File: src/rtl/uart_pkg.sv
// ============================================================================
// Module   : uart_pkg
// Brief    : Shared UART types, parity constants and parity helper (RX/TX).
// Revision : 1.0 - initial release
// ============================================================================
`default_nettype none

package uart_pkg;

  typedef enum logic [2:0] {
    IDLE   = 3'd0,
    START  = 3'd1,
    DATA   = 3'd2,
    PARITY = 3'd3,
    STOP   = 3'd4
  } uart_state_e;

  localparam logic PAR_EVEN = 1'b0;
  localparam logic PAR_ODD  = 1'b1;

  // Words narrower than 32 bits are zero-extended, which leaves the XOR unchanged.
  function automatic logic calc_parity(input logic [31:0] i_data, input logic i_typ);
    logic w_x;
    w_x = ^i_data;
    return (i_typ == PAR_EVEN) ? w_x : ((i_typ == PAR_ODD) ? ~w_x : w_x);
  endfunction

endpackage

`default_nettype wire

File: src/rtl/uart_rx_sampler.sv
// ============================================================================
// Module   : uart_rx_sampler
// Brief    : Per-bit edge/bit counters and 3-sample majority vote for uart_rx.
// Revision : 1.0 - initial release
// ============================================================================
`default_nettype none

module uart_rx_sampler
  import uart_pkg::*;
#(
  parameter int PRESCALE = 8,
  parameter int BIT_W    = 4
) (
  input  logic             clk,
  input  logic             rst,
  input  logic             i_start,
  input  logic             i_active,
  input  logic             i_rx,
  output logic             o_sampled_bit,
  output logic             o_sample_strobe,
  output logic             o_bit_end,
  output logic [BIT_W-1:0] o_bit_cnt
);

  localparam int c_EDGE_W = $clog2(PRESCALE);
  localparam int c_MID    = PRESCALE / 2;

  logic [c_EDGE_W-1:0] r_edge_cnt;
  logic [BIT_W-1:0]    r_bit_cnt;
  logic                r_s0;
  logic                r_s1;
  logic                w_last_edge;

  assign w_last_edge = (r_edge_cnt == c_EDGE_W'(PRESCALE - 1));

  // The detection cycle is edge 0, so the counter resumes at edge 1.
  always_ff @(posedge clk) begin
    if (rst) begin
      r_edge_cnt <= '0;
      r_bit_cnt  <= '0;
      r_s0       <= 1'b0;
      r_s1       <= 1'b0;
    end else if (i_start) begin
      r_edge_cnt <= c_EDGE_W'(1);
      r_bit_cnt  <= '0;
    end else if (i_active) begin
      if (w_last_edge) begin
        r_edge_cnt <= '0;
        r_bit_cnt  <= r_bit_cnt + BIT_W'(1);
      end else begin
        r_edge_cnt <= r_edge_cnt + c_EDGE_W'(1);
      end
      if (r_edge_cnt == c_EDGE_W'(c_MID - 1)) r_s0 <= i_rx;
      if (r_edge_cnt == c_EDGE_W'(c_MID))     r_s1 <= i_rx;
    end else begin
      r_edge_cnt <= '0;
      r_bit_cnt  <= '0;
    end
  end

  // Third sample is the live line at edge M+1, where the vote is decided.
  assign o_sampled_bit   = (r_s0 & r_s1) | (r_s0 & i_rx) | (r_s1 & i_rx);
  assign o_sample_strobe = i_active && (r_edge_cnt == c_EDGE_W'(c_MID + 1));
  assign o_bit_end       = i_active && w_last_edge;
  assign o_bit_cnt       = r_bit_cnt;

endmodule

`default_nettype wire

File: src/rtl/uart_rx.sv
// ============================================================================
// Module   : uart_rx
// Brief    : Oversampling UART receiver with optional parity and stop check.
//            Define RX_SYNC_EN to insert a 2-flop synchronizer on RX_IN.
// Revision : 1.0 - initial release
// ============================================================================
`default_nettype none

module uart_rx
  import uart_pkg::*;
#(
  parameter int DATA_WIDTH = 8,
  parameter int PRESCALE   = 8
) (
  input  logic                  clk,
  input  logic                  rst,
  input  logic                  RX_IN,
  input  logic                  PAR_EN,
  input  logic                  PAR_TYP,
  output logic [DATA_WIDTH-1:0] P_DATA,
  output logic                  Data_Valid,
  output logic                  par_err,
  output logic                  stp_err
);

  localparam int c_BIT_W = $clog2(DATA_WIDTH + 3);

  uart_state_e           r_state;
  uart_state_e           w_next;
  logic                  w_rx;
  logic                  w_start;
  logic                  w_done;
  logic                  w_active;
  logic                  w_bit;
  logic                  w_strobe;
  logic                  w_bit_end;
  logic [c_BIT_W-1:0]    w_bit_cnt;
  logic                  r_prev_rx;
  logic                  r_par_en;
  logic                  r_par_typ;
  logic                  r_par_bad;
  logic [DATA_WIDTH-1:0] r_shift;
  logic [DATA_WIDTH-1:0] r_pdata;
  logic                  r_data_valid;
  logic                  r_par_err;
  logic                  r_stp_err;

`ifdef RX_SYNC_EN
  logic [1:0] r_rx_sync;
  always_ff @(posedge clk) begin
    if (rst) r_rx_sync <= 2'b11;
    else     r_rx_sync <= {r_rx_sync[0], RX_IN};
  end
  assign w_rx = r_rx_sync[1];
`else
  assign w_rx = RX_IN;
`endif

  assign w_active = (r_state != IDLE);

  uart_rx_sampler #(
    .PRESCALE (PRESCALE),
    .BIT_W    (c_BIT_W)
  ) u_sampler (
    .clk             (clk),
    .rst             (rst),
    .i_start         (w_start),
    .i_active        (w_active),
    .i_rx            (w_rx),
    .o_sampled_bit   (w_bit),
    .o_sample_strobe (w_strobe),
    .o_bit_end       (w_bit_end),
    .o_bit_cnt       (w_bit_cnt)
  );

  always_ff @(posedge clk) begin
    if (rst) r_state <= IDLE;
    else     r_state <= w_next;
  end

  always_comb begin
    w_next  = r_state;
    w_start = 1'b0;
    w_done  = 1'b0;
    case (r_state)
      IDLE: begin
        if (r_prev_rx && !w_rx) begin
          w_next  = START;
          w_start = 1'b1;
        end
      end
      START: begin
        if (w_strobe && w_bit) w_next = IDLE;
        else if (w_bit_end)    w_next = DATA;
      end
      DATA: begin
        if (w_bit_end && (w_bit_cnt == c_BIT_W'(DATA_WIDTH)))
          w_next = r_par_en ? PARITY : STOP;
      end
      PARITY: begin
        if (w_bit_end) w_next = STOP;
      end
      // Leave at the stop decision point so a following start edge is not missed.
      STOP: begin
        if (w_strobe) begin
          w_next = IDLE;
          w_done = 1'b1;
        end
      end
      default: w_next = IDLE;
    endcase
  end

  always_ff @(posedge clk) begin
    if (rst) begin
      r_prev_rx    <= 1'b1;
      r_par_en     <= 1'b0;
      r_par_typ    <= 1'b0;
      r_par_bad    <= 1'b0;
      r_shift      <= '0;
      r_pdata      <= '0;
      r_data_valid <= 1'b0;
      r_par_err    <= 1'b0;
      r_stp_err    <= 1'b0;
    end else begin
      r_prev_rx    <= w_rx;
      r_data_valid <= 1'b0;
      r_par_err    <= 1'b0;
      r_stp_err    <= 1'b0;
      if (w_start) begin
        r_par_en  <= PAR_EN;
        r_par_typ <= PAR_TYP;
        r_par_bad <= 1'b0;
      end
      if ((r_state == DATA) && w_strobe)
        r_shift <= {w_bit, r_shift[DATA_WIDTH-1:1]};
      if ((r_state == PARITY) && w_strobe)
        r_par_bad <= (w_bit != calc_parity(32'(r_shift), r_par_typ));
      if (w_done) begin
        r_par_err <= r_par_bad;
        r_stp_err <= ~w_bit;
        if (!r_par_bad && w_bit) begin
          r_data_valid <= 1'b1;
          r_pdata      <= r_shift;
        end
      end
    end
  end

  assign P_DATA     = r_pdata;
  assign Data_Valid = r_data_valid;
  assign par_err    = r_par_err;
  assign stp_err    = r_stp_err;

endmodule

`default_nettype wire

File: config.mk
export PLATFORM = asap7
export DESIGN_NAME = uart_rx
export DESIGN_NICKNAME = d
export VERILOG_FILES = /design/src/rtl/uart_pkg.sv /design/src/rtl/uart_rx_sampler.sv /design/src/rtl/uart_rx.sv
export SDC_FILE = /design/constraint.sdc
export NUM_CORES = 1
export LEC_CHECK = 0
export BUFFER_PORTS_ARGS = -buffer_cell BUFx3_ASAP7_75t_R
export CAP_MARGIN = 20
export CELL_PAD_IN_SITES_DETAIL_PLACEMENT = 1
export CELL_PAD_IN_SITES_GLOBAL_PLACEMENT = 2
export CORE_ASPECT_RATIO = 1.2
export CORE_UTILIZATION = 35
export CORNER = BC
export DETAILED_ROUTE_END_ITERATION = 16
export PLACE_DENSITY = 0.81
export SYNTH_ARGS = -nofsm -noshare
export SYNTH_HDL_FRONTEND = slang
export SYNTH_SLANG_ARGS = --single-unit
File: constraint.sdc
# times in ps, capacitances in fF
create_clock -name clk -period 170 [get_ports clk]
set_clock_uncertainty 5 [all_clocks]
set_input_delay 8.5 -clock clk [delete_from_list [all_inputs] [get_ports clk]]
set_output_delay 8.5 -clock clk [all_outputs]
set_load 5 [all_outputs]
## Word level (Yosys, flattened, before mapping)

Index checks and enable logic that the tools add are counted.

| word-level totals | value |
|---|---|
| output and inout bits | 11 |
| bits in registers | 35 |
| logic and storage cells | 82 |
| bits of input ports | 5 |

| cells by class | value |
|---|---|
| eq/ne operators | 15 |
| add/sub/neg operators | 2 |
| multiplexer cells | 19 |
| bitwise logic cells | 10 |
| reduce and logical (&&, ||, !) cells | 21 |

Operators by type and width:

| operator | count |
|---|---|
| parity 32 bit | 1 |
| two-way mux 3 bit | 7 |
| case mux 3 bit (5 select lines) | 1 |
| equality test 3 bit, second input constant | 4 |
| two-way mux 1 bit | 11 |
| equality test 3 x 2 -> 1 bit, second input constant | 3 |
| logical AND 1 bit | 8 |
| != test 2 bit, second input constant | 4 |
| AND reduction 3 bit | 2 |
| inverter 1 bit | 5 |
| AND reduction 5 bit | 1 |
| adder 4 x 1 -> 4 bit, second input constant | 1 |
| equality test 4 bit, second input constant | 1 |
| OR reduction 4 bit | 1 |
| adder 3 x 1 -> 3 bit, second input constant | 1 |
| AND 1 bit | 3 |
| equality test 3 x 1 -> 1 bit, second input constant | 1 |
| zero test 3 bit | 1 |
| != test 3 bit, second input constant | 1 |
| nonzero test 3 bit | 1 |
| OR reduction 3 bit | 1 |
| zero test 1 bit | 2 |
| bitwise OR 1 bit | 2 |
| AND reduction 2 bit | 1 |
| 3 further kinds | 3 |

## Logic depth before layout (Yosys ltp)

| depth | value |
|---|---|
| depth after elaboration | 6 |
| depth in mapped cells | 8 |
| depth with buffers taken out | 5 |

## Hierarchy

From an unflattened synthesis, not the netlist that was laid out.

| unflattened totals | value |
|---|---|
| cell total of the unflattened synthesis | 190 |
| area, all modules | 24.451 µm² |

By module, submodules not included:

| module | sequential area each (µm²) | cells each | instances | area an instance (µm²) |
|---|---|---|---|---|
| uart_rx | 7.582 | 137 | 1 | 17.890 |
| uart_rx_sampler | 2.624 | 53 | 1 | 6.561 |

## Least setup slack after synthesis

No wires, ideal clock.

| timing | value |
|---|---|
| kind | register -> register |
| start point | reg u_sampler.r_edge_cnt[0] |
| end point | reg r_pdata[7] (netlist: P_DATA[7]) |
| data required time | 154.9 ps |
| buffers on the path | 2 |
| data arrival time | 175.7 ps |
| stages on the path, launching flop included | 8 |
| library setup time | 10.1 ps |
| setup slack | -20.8 ps |
| clock period less this slack | 190.8 ps |
| path through | DFFHQNx1 NOR2x2 AND5x1 AND3x1 BUFx6f BUFx12f NAND2x1 OA211x2 |

| on the way | value |
|---|---|
| cells in the longest elaborated chain, start to end | 5 |

Ends and longest elaborated chain:

| what | line | text |
|---|---|---|
| from (decl) | uart_rx_sampler.sv:28 | `logic [c_EDGE_W-1:0] r_edge_cnt;` |
| from (signal assigned) | uart_rx_sampler.sv:44 | `r_edge_cnt <= c_EDGE_W'(1);` |
| from (signal assigned) | uart_rx_sampler.sv:51 | `r_edge_cnt <= r_edge_cnt + c_EDGE_W'(1);` |
| equality test 3 bit | uart_rx_sampler.sv:63 | `assign o_sample_strobe = i_active && (r_edge_cnt == c_EDGE_W'(c_MID + 1));` |
| logical AND 1 bit | uart_rx_sampler.sv:63 |  |
| two-way mux 1 bit | uart_rx.sv:105 | `if (w_strobe) begin` |
| two-way mux 1 bit | uart_rx.sv:85 | `case (r_state)` |
| AND reduction 2 bit (no line) | - |  |
| to (signal assigned) | uart_rx.sv:144 | `r_pdata <= r_shift;` |
| to (decl) | uart_rx.sv:43 | `logic [DATA_WIDTH-1:0] r_pdata;` |

No other way between the ends.
A chain may end at the register's enable or synchronous reset.

## Final worst setup path

| timing | value |
|---|---|
| start point | reg u_sampler.r_edge_cnt[0] |
| end point | reg r_pdata[6] (netlist: P_DATA[6]) |

The elaborated chain is that of the path after synthesis.

==> results.yml <==
setup_path:
  crit_start: "u_sampler.r_edge_cnt[0]"
  r2r-end: "P_DATA[6]"
  critPathCaptureType: "flip-flop"
  crit_chain: "NOR2x2, AND5x1, AND3x4, BUFx6f, NAND2x1, OA211x2"
  slowest_delay_ps: 50
  crit_type: "flip-flop to flip-flop"
  slowest_stage: "DFFHQNx2"
  start_kind: "flip-flop"
  arrival_ps: 203
  reg2reg_depth: 6
  worstPathRequired_ps: 203
  endpoint: "P_DATA[6]"
  rr_startpoint: "u_sampler.r_edge_cnt[0]"
  critPathMaxFanout: 5
  r2r_slack_ps: 0.2
cts:
  cts_tree: "done"
  cts_buffers: 5
  clockRootBuffer: "BUFx2"
  clk_path_buf_depth: 2
  cts_max_level: 2
  clkSinkCount: 35
  clk_latency_ps: 39
  clk_pin_slew_ps: 24
synthesis:
  ys_seq_area_share_pct: 40.6
  netlist_instances: 190
  syn-num-nets: 195
  synth_area_um2: 25.1
  avgSynthCellArea_um2: 0.132
  synth_cell_types: 32
  synthArstFlopShare_pct: 0
  synth_seq_cells: 35
  synth-main-ff-cell: "DFFHQNx1"
  synth-warning-count: 1
sta:
  timing.fmax_mhz: 5890
  tns_ps: 0
  hold_viol_final: 0
  setup_viol: 0
  period_share_pct: 99.9
  drv_slew: 0
  maxSlewHeadroom_pct: 84.5
  rsz0062_at_grt: "yes"
  finalCriticalPeriod_ps: 170
  worst_slew_pin_slew_ps: 49.7
floorplanning:
  dieWidth_um: 9.74
  initial_utilization_pct: 35.7
  pin_count: 16
  core-area_um2: 70.4
  core.rowCount: 34
  dieArea_um2: 110
  die_y_um: 11.3
power_and_ir_drop:
  powerDensity_mw_per_mm2: 29000
  power_uw: 944
  p_leak_nw: 24.0
  irDropWorstVdd_v: 0.00517
routing:
  avgViaCountPerCell: 5.65
  drt-initial-drc-count: 45
  wl_m3_um: 264
  remaining_drc_errors: 0
  first_pass_iters: 3
  dr_wl_m4_um: 16
  vias: 1779
  finalWirelength_um: 482
  wl_m2_um: 187
  drtAntennaViolNets: 0
  avgRoutedWirePerCell_um: 1.53
worst_hold_path:
  hp-class: "input pin to flip-flop"
layout:
  fin_nets: 251
  post_route_cells_drive_above_1_share_pct: 52.2
  mostFrequentLayoutCell: "BUFx3"
  layout_common_cells: "BUFx3 (43), DFFHQNx1 (32), INVx1 (28)"
  diodes: 0
  area_growth_pct: 29.6
placed_design:
  io_buffers: 15
  post-dp-hpwl_um: 341
  routabilityCongestion: 0.527
grt:
  grt_pass1_wl_um: 772
  grt_max_degree: 18
  grt.total_usage_pct: 5.50
  grt-ovfl-total: 0
  grt_pass1_vias: 1761
outcome:
  outcome: "finished clean"
run:
  maxCapViolations: 0
==> state kept, by name (all words and copies together) (netlist names) <==
signal and cells:
r_par_typ 1, Data_Valid 1, r_par_bad 1, u_sampler.r_s0 1, stp_err 1, P_DATA 8
u_sampler.r_s1 1, u_sampler.r_edge_cnt 3, r_state 3, r_shift 8, r_prev_rx 1, par_err 1
u_sampler.o_bit_cnt 4, r_par_en 1
==> metal layers <==
layer / part of all wire (%) / GRT usage (%) / up-vias
M6: 0 / 0 / 0
M5: 2.7 / 1.84 / 0
M7: 0 / 0 / -
M4: 3.3 / 1.71 / 14
M2: 39 / 10.2 / 973
M1: - / - / 746
M3: 55 / 12.7 / 46
==> layout make-up <==
| class | instances | area (um2) |
|---|---|---|
| Clock buffer | 8 | 0.787 |
| Fill cell | 477 | 37.8 |
| Inverter | 30 | 1.37 |
| Multi-Input combinational cell | 116 | 13.0 |
| Sequential cell | 35 | 10.2 |
| Tap cell | 68 | 1.98 |
| Timing Repair Buffer | 58 | 5.23 |
==> critical path, delay by kind of cell (launching register included) <==
| family | cells | cell delay [ps] |
|---|---|---|
| buffers and inverters | 1 | 15 |
| DFF | 1 | 50 |
| AOI/OAI and AO/OA | 1 | 25 |
| and+or+nand+nor | 4 | 73 |
==> synth_stat cells, types with 3 or more instances <==
cell type | n | share of area [%]
OR2x2 | 3 | 1.0
NAND2x1 | 25 | 8.7
INVx1 | 29 | 5.0
XNOR2x2 | 8 | 5.1
AND2x2 | 5 | 1.7
OA211x2 | 27 | 13
DFFHQNx1 | 35 | 41
AND3x1 | 8 | 2.8
BUFx2 | 4 | 1.2
NOR2x1 | 4 | 1.4
OR4x1 | 3 | 1.2
OR3x1 | 9 | 3.1
AO21x1 | 4 | 1.4
==> cell families after synthesis <==
logic type,share of synthesized area [%]
and+or+nand+nor,25.2
buffers and inverters,9.45
AOI/OAI and AO/OA,17.3
DFF,40.6
xor gates and xnor gates,6.44
adders and majority gates,1.04
==> power breakdown <==
part	internal [mW]	switching, mW
Clock	0.101	0.107
Sequential	0.347	0.0317
Combinational	0.202	0.156
==> worst min-delay path by stage <==
stage                 from         to  slack [ps]  depth (start not counted)
finish              PAR_EN   r_par_en           6                          4
global route        PAR_EN   r_par_en           4                          4
CTS                 PAR_EN   r_par_en           5                          4
detailed placement  PAR_EN   r_par_en          25                          2
global placement    PAR_EN   r_par_en          25                          2
floorplan            RX_IN  r_prev_rx           9                          1
==> per-stage QoR <==
stage,utilization [%],area (um2),std cells,setup slack [ps],hold WS (ps)
2_1_floorplan,-,25.2,190,-19.2,8.74
3_3_place_gp,42.8,30.1,293,-6.90,25.2
3_5_place_dp,42.8,30.1,293,-6.74,25.2
4_1_cts,45.0,31.7,311,-1.38,5.29
5_1_grt,46.3,32.6,315,-3.87,3.95
6_report,46.3,32.6,315,0.200,5.75
==> timing repair <==
item | 4_1_cts | 5_1_grt
pin swaps | 1 | 4
gates resized for setup | 1 | 13
hold buffers | 9 | 0
gates cloned | 0 | 2
hold endpoints to repair | 10 | 0
endpoints found under the setup margin | 12 | 22
setup buffers | 1 | 2
No activity file was read; power rests on OpenSTA's default activity.
